==> config.mk <==
export PLATFORM = asap7
export DESIGN_NAME = fp_divider
export DESIGN_NICKNAME = d
export VERILOG_FILES = /design/src/rtl/fp_pkg.sv /design/src/rtl/fp_div_step.sv /design/src/rtl/fp_divider.sv
export SDC_FILE = /design/constraint.sdc
export NUM_CORES = 1
export LEC_CHECK = 0
export BUFFER_PORTS_ARGS = -buffer_cell BUFx2_ASAP7_75t_R
export CAP_MARGIN = 20
export CELL_PAD_IN_SITES_DETAIL_PLACEMENT = 1
export CELL_PAD_IN_SITES_GLOBAL_PLACEMENT = 2
export CORE_MARGIN = 1.5
export CORE_UTILIZATION = 40
export CORNER = WC
export CTS_BUF_LIST = BUFx16f_ASAP7_75t_R
export CTS_CLUSTER_DIAMETER = 50
export DETAILED_ROUTE_END_ITERATION = 16
export HOLD_SLACK_MARGIN = 5.0
export PLACE_DENSITY_LB_ADDON = 0.1
export RECOVER_POWER = 25
export SLEW_MARGIN = 20
export SYNTH_ARGS = -nofsm -noshare
export SYNTH_HDL_FRONTEND = slang
export SYNTH_HIERARCHICAL = 1
export SYNTH_MINIMUM_KEEP_SIZE = 0
export SYNTH_SLANG_ARGS = --single-unit
==> constraint.sdc <==
# times in ps, capacitances in fF
create_clock -name clk -period 1435 [get_ports clk]
set_input_delay 143.5 -clock clk [delete_from_list [all_inputs] [get_ports clk]]
set_output_delay 143.5 -clock clk [all_outputs]
set_load 1 [all_outputs]
==> src/rtl/fp_pkg.sv <==
// Shared IEEE-754 single-precision types and constants for the FPU datapath.
package fp_pkg;

  typedef struct packed {
    logic        sign;
    logic [7:0]  exp;
    logic [22:0] frac;
  } fp32_t;

  typedef enum logic [1:0] {IDLE, DIVIDE, NORM, DONE} div_state_t;

  localparam int          FP_BIAS    = 127;
  localparam logic [31:0] FP_QNAN    = 32'h7FC00000;
  localparam logic [7:0]  FP_EXP_MAX = 8'hFF;

  localparam int FLG_INVALID = 3;
  localparam int FLG_DZ      = 2;
  localparam int FLG_OF      = 1;
  localparam int FLG_UF      = 0;

endpackage

==> src/rtl/fp_div_step.sv <==
// One restoring radix-2 division step; the returned remainder is pre-shifted for the next step.
module fp_div_step (
  input  logic [25:0] rem,
  input  logic [23:0] divisor,
  output logic [25:0] next_rem,
  output logic        qbit
);

  logic [24:0] diff;
  logic [24:0] kept;

  // Partial remainder stays below 2*divisor, so bit 25 is only needed for the compare.
  always_comb begin
    diff     = rem[24:0] - {1'b0, divisor};
    qbit     = (rem >= {2'b00, divisor});
    kept     = qbit ? diff : rem[24:0];
    next_rem = {kept, 1'b0};
  end

endmodule

==> src/rtl/fp_divider.sv <==
// Sequential IEEE-754 single divider, restoring mantissa division, FTZ; valid/ready both sides.
// Define FP_DIV_RNE_EN for round-to-nearest-even, otherwise results truncate toward zero.
module fp_divider
  import fp_pkg::*;
#(
  parameter int QBITS_PER_CYCLE = 1
) (
  input  logic        clk,
  input  logic        rst,
  input  logic        in_valid,
  output logic        in_ready,
  input  logic [31:0] a,
  input  logic [31:0] b,
  output logic        out_valid,
  input  logic        out_ready,
  output logic [31:0] out,
  output logic [3:0]  flags,
  output logic        busy
);

  localparam int STEPS = 26 / QBITS_PER_CYCLE;
  localparam logic signed [9:0] BIAS_S = 10'(FP_BIAS);

  div_state_t state, state_n;
  fp32_t fa, fb;
  logic sign_in, sign;
  logic a_nan, b_nan, a_inf, b_inf, a_zero, b_zero;
  logic spec_hit;
  logic [31:0] spec_out, norm_out;
  logic [3:0] spec_flags, norm_flags;
  logic signed [9:0] diff, exp_r;
  logic [23:0] mb;
  logic [25:0] rem, q;
  logic [4:0] cnt;
  logic [22:0] mant_r;
  logic [25:0] chain_rem [QBITS_PER_CYCLE+1];
  logic [QBITS_PER_CYCLE-1:0] chain_q;

  assign fa        = a;
  assign fb        = b;
  assign sign_in   = fa.sign ^ fb.sign;
  assign a_nan     = (fa.exp == FP_EXP_MAX) && (fa.frac != '0);
  assign b_nan     = (fb.exp == FP_EXP_MAX) && (fb.frac != '0);
  assign a_inf     = (fa.exp == FP_EXP_MAX) && (fa.frac == '0);
  assign b_inf     = (fb.exp == FP_EXP_MAX) && (fb.frac == '0);
  assign a_zero    = (fa.exp == '0);
  assign b_zero    = (fb.exp == '0);
  assign in_ready  = (state == IDLE) && !rst;
  assign out_valid = (state == DONE);
  assign busy      = (state != IDLE);

  always_comb begin
    spec_hit   = 1'b1;
    spec_out   = FP_QNAN;
    spec_flags = '0;
    if (a_nan || b_nan) begin
      spec_out = FP_QNAN;
    end else if ((a_zero && b_zero) || (a_inf && b_inf)) begin
      spec_flags[FLG_INVALID] = 1'b1;
    end else if (a_inf) begin
      spec_out = {sign_in, FP_EXP_MAX, 23'd0};
    end else if (b_inf) begin
      spec_out = {sign_in, 31'd0};
    end else if (b_zero) begin
      spec_out             = {sign_in, FP_EXP_MAX, 23'd0};
      spec_flags[FLG_DZ]   = 1'b1;
    end else if (a_zero) begin
      spec_out = {sign_in, 31'd0};
    end else begin
      spec_hit = 1'b0;
    end
  end

  assign chain_rem[0] = rem;
  for (genvar g = 0; g < QBITS_PER_CYCLE; g++) begin : g_step
    fp_div_step u_step (
      .rem      (chain_rem[g]),
      .divisor  (mb),
      .next_rem (chain_rem[g+1]),
      .qbit     (chain_q[QBITS_PER_CYCLE-1-g])
    );
  end

  always_comb begin
    exp_r  = q[25] ? diff + BIAS_S : diff + BIAS_S - 10'sd1;
    mant_r = q[25] ? q[24:2] : q[23:1];
`ifdef FP_DIV_RNE_EN
    begin : g_rne
      logic guard, sticky;
      logic [23:0] inc;
      guard  = q[25] ? q[1] : q[0];
      sticky = (q[25] & q[0]) | (rem != '0);
      inc    = {1'b0, mant_r} + 24'(guard & (sticky | mant_r[0]));
      mant_r = inc[22:0];
      if (inc[23]) exp_r = exp_r + 10'sd1;
    end
`endif
    norm_flags = '0;
    if (exp_r >= 10'sd255) begin
      norm_out           = {sign, FP_EXP_MAX, 23'd0};
      norm_flags[FLG_OF] = 1'b1;
    end else if (exp_r <= 10'sd0) begin
      norm_out           = {sign, 31'd0};
      norm_flags[FLG_UF] = 1'b1;
    end else begin
      norm_out = {sign, exp_r[7:0], mant_r};
    end
  end

  always_comb begin
    state_n = state;
    case (state)
      IDLE:    if (in_valid && in_ready) state_n = spec_hit ? DONE : DIVIDE;
      DIVIDE:  if (cnt == 5'(STEPS - 1)) state_n = NORM;
      NORM:    state_n = DONE;
      DONE:    if (out_ready) state_n = IDLE;
      default: state_n = IDLE;
    endcase
  end

  always_ff @(posedge clk or posedge rst) begin
    if (rst) state <= IDLE;
    else     state <= state_n;
  end

  always_ff @(posedge clk or posedge rst) begin
    if (rst) begin
      sign  <= 1'b0;
      diff  <= '0;
      mb    <= '0;
      rem   <= '0;
      q     <= '0;
      cnt   <= '0;
      out   <= '0;
      flags <= '0;
    end else begin
      case (state)
        IDLE: if (in_valid && in_ready) begin
          sign  <= sign_in;
          diff  <= $signed({2'b00, fa.exp}) - $signed({2'b00, fb.exp});
          mb    <= {1'b1, fb.frac};
          rem   <= {3'b001, fa.frac};
          q     <= '0;
          cnt   <= '0;
          out   <= spec_out;
          flags <= spec_flags;
        end
        DIVIDE: begin
          rem <= chain_rem[QBITS_PER_CYCLE];
          q   <= {q[25-QBITS_PER_CYCLE:0], chain_q};
          cnt <= cnt + 5'd1;
        end
        NORM: begin
          out   <= norm_out;
          flags <= norm_flags;
        end
        default: ;
      endcase
    end
  end

endmodule

==> impl_summary.txt, run 1 <==
----------------------------------------------------
[Outcome]
  Outcome ... finished with violations
  Failing checks ... slew limit

[GRT]
  Via count of the first global-routing pass ... about 8,900
  GRT M2 Usage ... 0.2107
  M3 routing resource usage after global routing ... 0.1540
  Global-route usage over all layers ... 0.08289
  First-pass GRT wire length ... between 4000 and 5000 microns
  Global routing usage on M4 ... 0.02440
  Maximum number of pins on one net before global-route repair ... 89
  Sum of overflow across all layers after global routing ... 0
  Global-route layer with the greatest usage ... M2

[Clocking]
  Clock network latency to the later pin of the worst-skew pair ... roughly 84 ps
  CTS clock-pin slew for the worst setup and hold paths ... 17 ps
  H-tree depth ... 4
  Number of clock sinks seen by CTS ... roughly 130
  CTS tree ... built
  CTS Hold Buffers Added ... 0
  Setup bufs post-CTS ... 0
  Post-cts sizing count ... 0
  Number of buffers between clock root and the deepest sink ... 2
  Number of clock buffers inserted by TritonCTS ... 17
  Clock root buffer ... BUFx16f_ASAP7_75t_R

[STA]
  Pins over their slew limit ... 44
  Total Neg Setup Slack ... 0 ps
  Unrepaired setup endpoints after global routing ... no
  Post-route minimum period ... between 700 and 800 ps
  Worst hold slack across all endpoints ... between 70 and 80 ps
  Share of the clock period used by the worst path after layout ... 0.5319
  Final count of hold timing violations ... 0
  Worst clock skew ... 7.624 ps
  Number of failing setup endpoints in the final timing report ... 0
  Worst slew pin tran ... just under 600 ps
  Worst max-slew margin expressed relative to the limit ... -0.8508
  Achievable clock frequency ... between 1000 and 1500 MHz

[Cells and area]
  Post-Layout Inst Area ... roughly 160 sq um
  Nets@finish ... ~1,300
  Synth-to-layout area growth ... 17.48%
  Commonest non-fill, non-tap cell in the layout ... INVx1_ASAP7_75t_R
  Number of antenna cells inserted ... 0
  Non-filler instance count after layout ... roughly 1,400
  Most used cells in the layout excluding fill and tap cells ... 177 x INVx1_ASAP7_75t_R, 129 x DFFASRHQNx1_ASAP7_75t_R, 129 x TIEHIx1_ASAP7_75t_R
  Share of post-route cells with drive strength above 1 ... 0.3418

[Worst setup path]
  Cell at the slowest stage of the critical path ... DFFASRHQNx1_ASAP7_75t_R
  Reg-to-reg startpoint ... rem[0]$_DFFE_PP0P_
  Worst endpoint required time ... ~1500 ps
  Critical path peak fanout ... 14
  Startpoint of the most critical setup path ... rem[0]$_DFFE_PP0P_
  Max incr delay on CP ... a little under 100 ps
  Worst reg2reg endpoint ... rem[21]$_DFFE_PP0P_
  Worst path arrival time ... about 800 ps
  Critical path type ... flip-flop to flip-flop
  CP Cell Sequence ... INVx1 -> INVx1 -> AND2x2 -> FAx1 -> INVx1 -> MAJx2 -> AO211x2 -> AO21x1 -> NAND2x2 -> AO211x2 -> NAND2x2 -> INVx3 -> OA21x2 -> XOR2x1 -> INVx1 -> OA211x2 -> AOI21x1
  Register-to-Register Path Depth ... 17
  Reg2Reg Setup Slack ... 672 ps
  Capturing element type of the critical path ... flip-flop
  Most frequent cell on the critical path ... INVx1_ASAP7_75t_R
  Element type at the critical path start ... flip-flop

[Detailed routing]
  Overall routed net length ... ~3100 microns
  Violation count after the first detailed-route iteration ... 226
  Post-detailed-route wirelength per cell ... 2.258 microns
  Residual DRC ... 0
  Routed via count divided by cell count ... just under 7
  First-pass iteration count of the detailed router ... 4
  Post-route ant nets ... 0
  Total number of vias ... about 9,300

[Die]
  Die area ... 452.0 sq um
  Core area ... roughly 330 sq um
  Placement row count ... 67
  Die width ... between 20 and 25 microns
  Number of I/O pins ... approximately 110
  Starting Density ... 0.4052
  Height of the die ... approximately 21 microns

[Hold path]
  HP Start ... q[0]$_DFFE_PP0P_
  Kind of path behind the tightest hold check ... flip-flop to flip-flop
  Worst hold path endpoint ... q[1]$_DFFE_PP0P_
  Cell count of the worst hold path ... 1

[Placement]
  Quantity of I/O buffers inserted on ports ... around 110
  Total half-perimeter wirelength after legalization and detailed placement ... between 2000 and 2500 microns
  Placement-stage cell area ... ~150 sq um
  Final weighted congestion in routability-driven placement ... ~0.57
  Total placed cells including tap cells ... about 1,300

[Yosys]
  Async set-reset flop share out of synthesis ... 1.000
  Share of the yosys chip area belonging to registers ... 0.3666
  Synthesis-stage register bit count ... approximately 130
  Post-synth top area share ... 0.3666
  Leading register cell type out of synthesis ... DFFASRHQNx1_ASAP7_75t_R
  Netlist cell types ... around 50
  Post-synthesis instance area ... ~130 sq um
  Largest area contributor in the synthesized netlist ... DFFASRHQNx1_ASAP7_75t_R
  Syn. warnings ... 33
  Cells after Synth ... between 900 and 1,000
  Top post-synthesis cells by area ... DFFASRHQNx1_ASAP7_75t_R 37%, XNOR2x2_ASAP7_75t_R 6.0%, INVx1_ASAP7_75t_R 5.8%, OAI22x1_ASAP7_75t_R 5.2%, NAND2x1_ASAP7_75t_R 5.0%
  Mean Syn Cell Area ... between 0.1 and 0.15 sq um

[Pwr]
  Largest voltage drop on the vdd net ... between 1500 and 2000 uV
  PwrDens ... just under 5000 mW/mm^2
  Leakage power ... around 1500 nW
  Post-layout total power ... slightly below 0.0008 W

[Job]
  Max-capacitance violation count ... 0

----------------------------------------------------
## worst max-delay path, delay by kind of cell (launching register included)
kind                     cells  cell delay [ps]
AND/OR/NAND/NOR              3              101
buffers and inverters        5              127
flip-flops                   1               97
AO/OA/AOI/OAI                6              273
adder cells (fa/ha/maj)      2               92
XOR/XNOR                     1               31
## where the power goes
group          switching, W  total (W)  internal, W
Clock             0.0000416   0.000108    0.0000667
Sequential        0.0000287   0.000158     0.000129
Combinational      0.000245   0.000511     0.000265
## final cells by class
cell class	instances	area [sq um]
fillers	2158	172.5
multi-input cells	618	72.13
well taps	134	3.907
clock inverters	14	1.341
tie cells	130	5.686
repair buffers	129	11.33
inverters	180	7.946
flip-flops and latches	129	48.90
clock buffers	17	5.453
## sequential cells by signal, indices dropped and copies added (netlist names)
| register | cells |
|---|---|
| sign | 1 |
| mb | 24 |
| out | 32 |
| rem | 26 |
| q | 26 |
| diff | 9 |
| flags | 4 |
| cnt | 5 |
| state | 2 |
## stage by stage
| stage | setup WS, ps | util |
|---|---|---|
| after global routing | 641.9 | 0.4760 |
| after floorplan | 336.6 | - |
| after detailed placement | 671.8 | 0.4510 |
| after global placement | 680.3 | 0.4470 |
| final | 671.7 | 0.4760 |
| after CTS | 670.6 | 0.4716 |
## Yosys cell counts (4+ instances only)
library cell,count
INVx1_ASAP7_75t_R,176
NOR2x1_ASAP7_75t_R,8
AO21x1_ASAP7_75t_R,74
AND2x4_ASAP7_75t_R,4
BUFx2_ASAP7_75t_R,46
OA22x2_ASAP7_75t_R,5
NAND2x1_ASAP7_75t_R,76
DFFASRHQNx1_ASAP7_75t_R,129
MAJx2_ASAP7_75t_R,18
OAI22x1_ASAP7_75t_R,48
OA211x2_ASAP7_75t_R,26
AND4x1_ASAP7_75t_R,8
XOR2x2_ASAP7_75t_R,10
AND2x2_ASAP7_75t_R,58
OA21x2_ASAP7_75t_R,56
AND3x1_ASAP7_75t_R,26
NAND2x2_ASAP7_75t_R,4
AO32x1_ASAP7_75t_R,11
FAx1_ASAP7_75t_R,7
AO31x2_ASAP7_75t_R,6
XNOR2x1_ASAP7_75t_R,13
OA221x2_ASAP7_75t_R,4
OR4x1_ASAP7_75t_R,14
OAI21x1_ASAP7_75t_R,8
OR2x2_ASAP7_75t_R,5
OR3x1_ASAP7_75t_R,11
AOI22x1_ASAP7_75t_R,12
OR5x1_ASAP7_75t_R,4
AOI21x1_ASAP7_75t_R,31
XNOR2x2_ASAP7_75t_R,50
## logic make-up (layout without fill, tap and decap cells)
group | after synthesis | count (layout) | synth area share
AO/OA/AOI/OAI | 291 | 291 | 0.2592
buffers and inverters | 233 | 340 | 0.09193
other | 2 | 130 | 0.0006559
XOR/XNOR | 74 | 74 | 0.09051
flip-flops | 129 | 129 | 0.3666
AND/OR/NAND/NOR | 228 | 228 | 0.1627
adder cells (fa/ha/maj) | 25 | 25 | 0.02842
## routing by layer
| metal | share of wire | vias up | routed length (microns) |
|---|---|---|---|
| M1 | - | 3565 | - |
| M2 | 0.45 | 5354 | 1378 |
| M3 | 0.46 | 357 | 1411 |
| M4 | 0.066 | 59 | 201 |
| M5 | 0.019 | 0 | 59 |
| M6 | 0 | 0 | 0 |
| M7 | 0 | - | 0 |
## worst max path at each step
stage / end / slack [ps] / cells past startpoint
floorplan: q[10]$_DFFE_PP0P_ / 337 / 6
global placement: rem[21]$_DFFE_PP0P_ / 680 / 17
detailed placement: rem[21]$_DFFE_PP0P_ / 672 / 17
CTS: rem[21]$_DFFE_PP0P_ / 671 / 17
global route: rem[21]$_DFFE_PP0P_ / 642 / 17
finish: rem[21]$_DFFE_PP0P_ / 672 / 17
(Power assumes the default switching activity.)
==> run 2, diff against run 1 <==
Settings changed: CORE_UTILIZATION 40 to 36.
Clock period 1435 ps to 700 ps, I/O delays scaled along.
==> impl_summary.txt, run 2 (same netlist as run 1, synthesis figures left out) <==
----------------------------------------------------
[Clocking]
  Clock network latency to the later pin of the worst-skew pair ... 85 ps (was 84 ps)
  Number of clock sinks seen by CTS ... 129 (unchanged)
  CTS clock-pin slew for the worst setup and hold paths ... 16 ps (was 17 ps)
  Number of clock buffers inserted by TritonCTS ... 17 (unchanged)
  CTS tree ... built (unchanged)
  Clock root buffer ... BUFx16f_ASAP7_75t_R (unchanged)
  H-tree depth ... 4 (unchanged)
  Number of buffers between clock root and the deepest sink ... 2 (unchanged)

[Hold path]
  Cell count of the worst hold path ... 2 (was 1)
  Worst hold path endpoint ... mb[4]$_DFFE_PP0P_ (was q[1]$_DFFE_PP0P_)
  Kind of path behind the tightest hold check ... input pin to flip-flop (was flip-flop to flip-flop)
  HP Start ... b[4] (was q[0]$_DFFE_PP0P_)

[Worst setup path]
  Critical path type ... flip-flop to flip-flop (unchanged)
  Worst reg2reg endpoint ... rem[19]$_DFFE_PP0P_ (was rem[21]$_DFFE_PP0P_)
  Cell at the slowest stage of the critical path ... DFFASRHQNx1_ASAP7_75t_R (unchanged)
  Worst endpoint required time ... 744 ps (was 1482 ps)
  Register-to-Register Path Depth ... 17 (unchanged)
  Reg-to-reg startpoint ... rem[0]$_DFFE_PP0P_ (unchanged)
  Worst path arrival time ... 725 ps (was 810 ps)
  Max incr delay on CP ... 96 ps (was 97 ps)
  CP Cell Sequence ... INVx1 -> INVx2 -> AND2x2 -> FAx1 -> INVx1 -> MAJx2 -> AO211x2 -> AO21x1 -> NAND2x2 -> BUFx3 -> AO21x1 -> XNOR2x2 -> NAND2x1 -> XNOR2x1 -> INVx1 -> OA211x2 -> AOI21x1 (was INVx1 -> INVx1 -> AND2x2 -> FAx1 -> INVx1 -> MAJx2 -> AO211x2 -> AO21x1 -> NAND2x2 -> AO211x2 -> NAND2x2 -> INVx3 -> OA21x2 -> XOR2x1 -> INVx1 -> OA211x2 -> AOI21x1)
  Element type at the critical path start ... flip-flop (unchanged)
  Reg2Reg Setup Slack ... 18 ps (was 672 ps)
  Capturing element type of the critical path ... flip-flop (unchanged)
  Critical path peak fanout ... 3 (was 14)
  Most frequent cell on the critical path ... INVx1_ASAP7_75t_R (unchanged)

[Cells and area]
  Share of post-route cells with drive strength above 1 ... 0.3569 (was 0.3418)
  Nets@finish ... 1,308 (was 1,280)
  Number of antenna cells inserted ... 0 (unchanged)
  Synth-to-layout area growth ... 18.03% (was 17.48%)
  Commonest non-fill, non-tap cell in the layout ... INVx1_ASAP7_75t_R (unchanged)
  Final design utilization ... 0.4333 (was 0.4760)
  Most used cells in the layout excluding fill and tap cells ... 177 x INVx1_ASAP7_75t_R, 145 x BUFx2_ASAP7_75t_R, 129 x DFFASRHQNx1_ASAP7_75t_R, 129 x TIEHIx1_ASAP7_75t_R, 76 x NAND2x1_ASAP7_75t_R (was 177 x INVx1_ASAP7_75t_R, 129 x DFFASRHQNx1_ASAP7_75t_R, 129 x TIEHIx1_ASAP7_75t_R)
  Registers with the most flip-flops ... out: 32 flops, q: 26 flops, rem: 26 flops (unchanged)
  Number of flip-flops in the largest register ... 32 (unchanged)
  Post-Layout Inst Area ... 157.4 sq um (was 156.7 sq um)
  Register bank with the most flops ... out (unchanged)

[Placement]
  Total half-perimeter wirelength after legalization and detailed placement ... 2546 microns (was 2365 microns)
  Final weighted congestion in routability-driven placement ... 0.5690 (was 0.5704)
  Quantity of I/O buffers inserted on ports ... 106 (unchanged)
  Placement-stage cell area ... 150.3 sq um (was 148.5 sq um)
  Dpl ws ... 6.054 ps (was 671.8 ps)

[Detailed routing]
  Post-route ant nets ... 0 (unchanged)
  First-pass iteration count of the detailed router ... 4 (unchanged)
  Amount of wire on M3 after detailed routing ... 1464 microns (was 1411 microns)
  Post-detailed-route wirelength per cell ... 2.350 microns (was 2.258 microns)
  M4 Wirelength ... 194 microns (was 201 microns)
  Total number of vias ... 9,595 (was 9,335)
  Routed via count divided by cell count ... 6.933 (was 6.910)
  Violation count after the first detailed-route iteration ... 171 (was 226)
  Residual DRC ... 0 (unchanged)
  Length of routed wiring on M2 ... 1530 microns (was 1378 microns)
  Overall routed net length ... 3252 microns (was 3050 microns)

[STA]
  Number of failing setup endpoints in the final timing report ... 0 (unchanged)
  Worst clock skew ... 9.292 ps (was 7.624 ps)
  Share of the clock period used by the worst path after layout ... 0.9741 (was 0.5319)
  Achievable clock frequency ... 1467 MHz (was 1310 MHz)
  Total Neg Setup Slack ... 0 ps (unchanged)
  Unrepaired setup endpoints after global routing ... yes (was no)
  Pins over their slew limit ... 83 (was 44)
  Final count of hold timing violations ... 0 (unchanged)
  Post-route minimum period ... 681.9 ps (was 763.3 ps)
  Worst max-slew margin expressed relative to the limit ... -0.5917 (was -0.8508)
  Worst slew pin tran ... 509.4 ps (was 592.3 ps)
  PnR worst setup slack ... 18.14 ps (was 671.7 ps)

[Pwr]
  PwrDens ... 10,180 mW/mm^2 (was 4961 mW/mm^2)
  Post-layout total power ... 0.001603 W (was 0.0007774 W)
  Largest voltage drop on the vdd net ... 3831 uV (was 1753 uV)
  Leakage power ... 1532 nW (was 1541 nW)

[GRT]
  Maximum number of pins on one net before global-route repair ... 52 (was 89)
  GRT M2 Usage ... 0.2090 (was 0.2107)
  M3 routing resource usage after global routing ... 0.1425 (was 0.1540)
  Sum of overflow across all layers after global routing ... 0 (unchanged)
  Global-route usage over all layers ... 0.07978 (was 0.08289)
  Via count of the first global-routing pass ... 8,913 (was 8,895)
  First-pass GRT wire length ... 5046 microns (was 4820 microns)
  Global-route layer with the greatest usage ... M2 (unchanged)
  Global routing usage on M4 ... 0.02373 (was 0.02440)

[Die]
  Die area ... 495.0 sq um (was 452.0 sq um)
  Placement row count ... 70 (was 67)
  Die width ... 22.25 microns (was 21.26 microns)
  Core area ... 363.3 sq um (was 329.2 sq um)
  Starting Density ... 0.3671 (was 0.4052)
  Number of I/O pins ... 107 (unchanged)
  Height of the die ... 22.25 microns (was 21.26 microns)

[Outcome]
  Failing checks ... slew limit (unchanged)
  Outcome ... finished with violations (unchanged)

[Job]
  Max-capacitance violation count ... 0 (unchanged)

----------------------------------------------------
[run 2: changes by cell type in the layout (fill, tap and decap cells not counted), moves of 2 or more]
| cell | previous run | this run |
|---|---|---|
| BUFx16f_ASAP7_75t_R | 19 | 17 |
| BUFx2_ASAP7_75t_R | 115 | 145 |
| BUFx3_ASAP7_75t_R | 0 | 4 |
| INVx5_ASAP7_75t_R | 2 | 0 |
| BUFx10_ASAP7_75t_R | 6 | 0 |
| BUFx12f_ASAP7_75t_R | 0 | 2 |
[run 2: timing repair]
action / CTS / global route
setup buffers: 0 / 3
pin swaps: 0 / 1
hold buffers: 0 / 0
endpoints found under the setup margin: 1 / 11
resized for setup: 1 / 4
[run 2: final cells by class]
class / instances / area [sq um]
Tap cell: 140 / 4.082
Multi-Input combinational cell: 618 / 72.14
Inverter: 180 / 7.975
Clock buffer: 17 / 5.453
Sequential cell: 129 / 48.90
Tie cell: 130 / 5.686
Fill cell: 2340 / 205.9
Timing Repair Buffer: 157 / 12.23
Clock inverter: 13 / 0.9477
[run 2: power by group]
group          switching (W)  internal (W)  leakage, nW
logic               0.000512      0.000551         1100
registers          0.0000569      0.000265          298
clock network      0.0000819      0.000135          134
total               0.000651      0.000950         1530
[run 2: how the worst max path moves through the flow]
stage                             from                   to
floorplan           rem[0]$_DFFE_PP0P_  rem[21]$_DFFE_PP0P_
global placement    rem[0]$_DFFE_PP0P_  rem[19]$_DFFE_PP0P_
detailed placement  rem[0]$_DFFE_PP0P_  rem[19]$_DFFE_PP0P_
CTS                 rem[0]$_DFFE_PP0P_  rem[19]$_DFFE_PP0P_
global route        rem[0]$_DFFE_PP0P_  rem[19]$_DFFE_PP0P_
finish              rem[0]$_DFFE_PP0P_  rem[19]$_DFFE_PP0P_
[run 2: per-stage QoR]
step | hold WS, ps | std cells
floorplan | 79.05 | 1110
global placement | 82.59 | 1347
detailed placement | 82.78 | 1349
CTS | 15.54 | 1379
global route | 21.03 | 1384
finish | 25.09 | 1384
[run 2: routing by layer]
metal	up-vias	part of all wire
M1	3618	-
M2	5576	0.47
M3	338	0.45
M4	63	0.060
M5	0	0.019
M6	0	0
M7	-	0
[run 2: critical path, delay by kind of cell (launching register included)]
family / cells / cell delay, ps
buf+inv: 5 / 113
xor+xnor: 2 / 89
fa+ha+maj: 2 / 89
compound gates: 5 / 179
simple gates: 3 / 76
flops: 1 / 96
==> run 3, diff against run 2 <==
Settings changed: ABC_AREA from default to 1.
==> impl_summary.txt, run 3 <==
----------------------------------------------------
[Cells and area]
  Nets@finish ... 1,519 (was 1,308)
  Register bank with the most flops ... out (unchanged)
  Most used cells in the layout excluding fill and tap cells ... 231 x INVx1_ASAP7_75t_R, 145 x BUFx2_ASAP7_75t_R, 129 x NOR2x1_ASAP7_75t_R, 129 x DFFASRHQNx1_ASAP7_75t_R, 129 x TIEHIx1_ASAP7_75t_R (was 177 x INVx1_ASAP7_75t_R, 145 x BUFx2_ASAP7_75t_R, 129 x DFFASRHQNx1_ASAP7_75t_R, 129 x TIEHIx1_ASAP7_75t_R, 76 x NAND2x1_ASAP7_75t_R)
  Share of post-route cells with drive strength above 1 ... 0.2335 (was 0.3569)
  Commonest non-fill, non-tap cell in the layout ... INVx1_ASAP7_75t_R (unchanged)
  Number of fill cells in the layout ... 2,725 (was 2,340)
  Number of flip-flops in the largest register ... 32 (unchanged)
  Number of antenna cells inserted ... 0 (unchanged)
  Synth-to-layout area growth ... 13.90% (was 18.03%)
  Registers with the most flip-flops ... out: 32 flops, q: 26 flops, rem: 26 flops (unchanged)

[STA]
  Total Neg Setup Slack ... 0 ps (unchanged)
  Pins over their slew limit ... 107 (was 83)
  Unrepaired setup endpoints after global routing ... no (was yes)
  Number of failing setup endpoints in the final timing report ... 0 (unchanged)
  Final count of hold timing violations ... 0 (unchanged)
  Worst clock skew ... 7.515 ps (was 9.292 ps)
  Achievable clock frequency ... 1501 MHz (was 1467 MHz)
  Worst slew pin tran ... 729.9 ps (was 509.4 ps)
  Share of the clock period used by the worst path after layout ... 0.9517 (was 0.9741)
  PnR worst setup slack ... 33.79 ps (was 18.14 ps)
  Post-route minimum period ... 666.2 ps (was 681.9 ps)
  Worst max-slew margin expressed relative to the limit ... -1.281 (was -0.5917)

[Pwr]
  PwrDens ... 9569 mW/mm^2 (was 10,180 mW/mm^2)
  Largest voltage drop on the vdd net ... 2833 uV (was 3831 uV)
  Leakage power ... 1631 nW (was 1532 nW)

[Outcome]
  Failing checks ... capacitance limit, slew limit (was slew limit)
  Outcome ... finished with violations (unchanged)

[Placement]
  Total half-perimeter wirelength after legalization and detailed placement ... 2729 microns (was 2546 microns)
  Dpl ws ... 24.79 ps (was 6.054 ps)
  Quantity of I/O buffers inserted on ports ... 106 (unchanged)
  Final weighted congestion in routability-driven placement ... 0.5505 (was 0.5690)

[GRT]
  Sum of overflow across all layers after global routing ... 0 (unchanged)
  First-pass GRT wire length ... 5467 microns (was 5046 microns)
  Via count of the first global-routing pass ... 10,105 (was 8,913)
  Maximum number of pins on one net before global-route repair ... 64 (was 52)
  Global-route usage over all layers ... 0.07756 (was 0.07978)

[Worst setup path]
  Critical path type ... flip-flop to flip-flop (unchanged)
  Worst path arrival time ... 714 ps (was 725 ps)
  Element type at the critical path start ... flip-flop (unchanged)
  Reg2Reg Setup Slack ... 34 ps (was 18 ps)
  Critical path peak fanout ... 15 (was 3)
  Worst endpoint required time ... 748 ps (was 744 ps)
  Reg-to-reg startpoint ... rem[0]$_DFFE_PP0P_ (unchanged)
  Register-to-Register Path Depth ... 16 (was 17)
  Capturing element type of the critical path ... flip-flop (unchanged)
  Worst reg2reg endpoint ... rem[16]$_DFFE_PP0P_ (was rem[19]$_DFFE_PP0P_)

[Clocking]
  CTS tree ... built (unchanged)
  CTS Hold Buffers Added ... 0 (unchanged)
  Clock network latency to the later pin of the worst-skew pair ... 85 ps (about the same)
  Clock root buffer ... BUFx16f_ASAP7_75t_R (unchanged)
  Number of clock sinks seen by CTS ... 129 (unchanged)
  Number of buffers between clock root and the deepest sink ... 2 (unchanged)
  H-tree depth ... 4 (unchanged)
  Number of clock buffers inserted by TritonCTS ... 17 (unchanged)
  CTS clock-pin slew for the worst setup and hold paths ... 17 ps (was 16 ps)
  Setup bufs post-CTS ... 0 (unchanged)

[Yosys]
  Async set-reset flop share out of synthesis ... 1.000 (unchanged)
  Most common library cells after synthesis ... 231 x INVx1_ASAP7_75t_R, 129 x DFFASRHQNx1_ASAP7_75t_R, 129 x NOR2x1_ASAP7_75t_R, 116 x NAND2x1_ASAP7_75t_R, 80 x AO21x1_ASAP7_75t_R (was 176 x INVx1_ASAP7_75t_R, 129 x DFFASRHQNx1_ASAP7_75t_R, 76 x NAND2x1_ASAP7_75t_R, 74 x AO21x1_ASAP7_75t_R, 58 x AND2x2_ASAP7_75t_R)
  Mean Syn Cell Area ... 0.1231 sq um (was 0.1358 sq um)
  Syn. warnings ... 33 (unchanged)
  Leading register cell type out of synthesis ... DFFASRHQNx1_ASAP7_75t_R (unchanged)
  Cells after Synth ... 1,226 (was 982)
  Synthesis-stage register bit count ... 129 (unchanged)
  Share of the yosys chip area belonging to registers ... 0.3241 (was 0.3666)
  Post-synth top area share ... 0.3241 (was 0.3666)
  Top post-synthesis cells by area ... DFFASRHQNx1_ASAP7_75t_R 32%, NOR2x1_ASAP7_75t_R 7.5%, NAND2x1_ASAP7_75t_R 6.7%, INVx1_ASAP7_75t_R 6.7%, AOI21x1_ASAP7_75t_R 5.3% (was DFFASRHQNx1_ASAP7_75t_R 37%, XNOR2x2_ASAP7_75t_R 6.0%, INVx1_ASAP7_75t_R 5.8%, OAI22x1_ASAP7_75t_R 5.2%, NAND2x1_ASAP7_75t_R 5.0%)
  Largest area contributor in the synthesized netlist ... DFFASRHQNx1_ASAP7_75t_R (unchanged)
  Count leader, synth ... INVx1_ASAP7_75t_R (unchanged)
  Netlist cell types ... 41 (was 49)
  Post-synthesis instance area ... 150.9 sq um (was 133.4 sq um)

[Hold path]
  HP Start ... out_ready (was b[4])
  Worst hold path endpoint ... state[1]$_DFFE_PP0P_ (was mb[4]$_DFFE_PP0P_)
  Cell count of the worst hold path ... 3 (was 2)
  Kind of path behind the tightest hold check ... input pin to flip-flop (unchanged)

[Die]
  Number of I/O pins ... 107 (unchanged)
  Starting Density ... 0.3650 (was 0.3671)
  Height of the die ... 23.47 microns (was 22.25 microns)
  Core area ... 413.3 sq um (was 363.3 sq um)
  Die width ... 23.47 microns (was 22.25 microns)
  Die area ... 550.9 sq um (was 495.0 sq um)
  Placement row count ... 75 (was 70)

[Detailed routing]
  First-pass iteration count of the detailed router ... 3 (was 4)
  Total number of vias ... 10,701 (was 9,595)
  Post-route ant nets ... 0 (unchanged)
  Post-detailed-route wirelength per cell ... 2.178 microns (was 2.350 microns)
  Violation count after the first detailed-route iteration ... 154 (was 171)
  Routed via count divided by cell count ... 6.663 (was 6.933)
  Overall routed net length ... 3498 microns (was 3252 microns)
  Residual DRC ... 0 (unchanged)

[Job]
  Max-capacitance violation count ... 1 (was 0)

----------------------------------------------------
-- run 3: changes by cell type after synthesis, sizes merged, moves of 26 or more --
cell	change
NAND2	+45
NOR2	+123
AND3	+37
INV	+55
OA211	-26
OAI21	+44
AND2	-34
BUF	+30
XOR2	+37
AOI21	+37
XNOR2	-44
-- run 3: repair_timing --
| action | CTS | global route |
|---|---|---|
| resized for setup | 0 | 2 |
| endpoints found under the setup margin | 0 | 4 |
| endpoints found under the hold margin | 0 | 0 |
-- run 3: stage by stage --
| stage | utilization | instances | power (W) | hold WS (ps) | area (sq um) |
|---|---|---|---|---|---|
| after floorplan | - | 1354 | 0.001309 | 79.42 | 156.5 |
| after CTS | 0.4159 | 1606 | 0.001661 | 25.14 | 171.9 |
| after detailed placement | 0.3999 | 1575 | 0.001431 | 82.78 | 165.3 |
| after global placement | 0.3999 | 1575 | 0.001429 | 82.48 | 165.3 |
| after global routing | 0.4158 | 1606 | 0.001729 | 26.10 | 171.9 |
| final | 0.4158 | 1606 | 0.001645 | 30.81 | 171.9 |
-- run 3: cell type report --
type / count / area (sq um) / share of cell area
inverters: 235 / 10.41 / 0.06058
tie cells: 130 / 5.686 / 0.03309
clock inverters: 14 / 1.166 / 0.006787
clock buffers: 17 / 5.453 / 0.03173
multi-input cells: 777 / 84.30 / 0.4905
repair buffers: 154 / 11.56 / 0.06728
well taps: 150 / 4.374 / 0.02545
flip-flops and latches: 129 / 48.90 / 0.2846
-- run 3: worst max path at each step --
stage	to	slack, ps	startpoint	cells past startpoint
finish	rem[16]$_DFFE_PP0P_	34	rem[0]$_DFFE_PP0P_	16
global route	rem[13]$_DFFE_PP0P_	2	rem[0]$_DFFE_PP0P_	16
CTS	rem[13]$_DFFE_PP0P_	20	rem[0]$_DFFE_PP0P_	16
detailed placement	rem[13]$_DFFE_PP0P_	25	rem[0]$_DFFE_PP0P_	16
global placement	rem[13]$_DFFE_PP0P_	31	rem[0]$_DFFE_PP0P_	16
floorplan	cnt[0]$_DFFE_PP0P_	17	rst	1
-- run 3: layer usage --
metal,vias up,track usage,wire (microns)
M1,4196,-,-
M2,6119,0.1968,1635
M3,318,0.1446,1594
M4,68,0.02094,188
M5,0,0.01821,79
M6,0,0,0
M7,-,0,0
-- run 3: logic make-up (layout without fill, tap and decap cells) --
family	count (synthesis)	count (layout)	share of synthesized area
compound gates	309	309	0.2296
xor+xnor	67	67	0.07131
fa+ha+maj	10	10	0.01208
buf+inv	318	420	0.1166
flops	129	129	0.3241
other cells	2	130	0.0005798
simple gates	391	391	0.2457
-- run 3: worst max-delay path: stages (launching register included) --
cell                     delay (ps)
DFFASRHQNx1_ASAP7_75t_R          84
INVx1_ASAP7_75t_R                30
NOR2x1_ASAP7_75t_R               40
FAx1_ASAP7_75t_R                 40
INVx1_ASAP7_75t_R                31
NOR3x1_ASAP7_75t_R               30
OAI21x1_ASAP7_75t_R              23
OAI21x1_ASAP7_75t_R              42
NAND2x2_ASAP7_75t_R              24
NAND2x2_ASAP7_75t_R              49
BUFx6f_ASAP7_75t_R               61
NOR2x1_ASAP7_75t_R               27
AOI21x1_ASAP7_75t_R              22
AND3x1_ASAP7_75t_R               38
AO21x1_ASAP7_75t_R               26
AND3x1_ASAP7_75t_R               36
AO21x1_ASAP7_75t_R               25
-- run 3: power breakdown --
group / internal (W) / leakage [nW] / switching [W]
combinational: 0.000492 / 1210 / 0.000663
clock: 0.000137 / 139 / 0.0000869
sequential: 0.000233 / 279 / 0.0000313
total: 0.000862 / 1630 / 0.000781
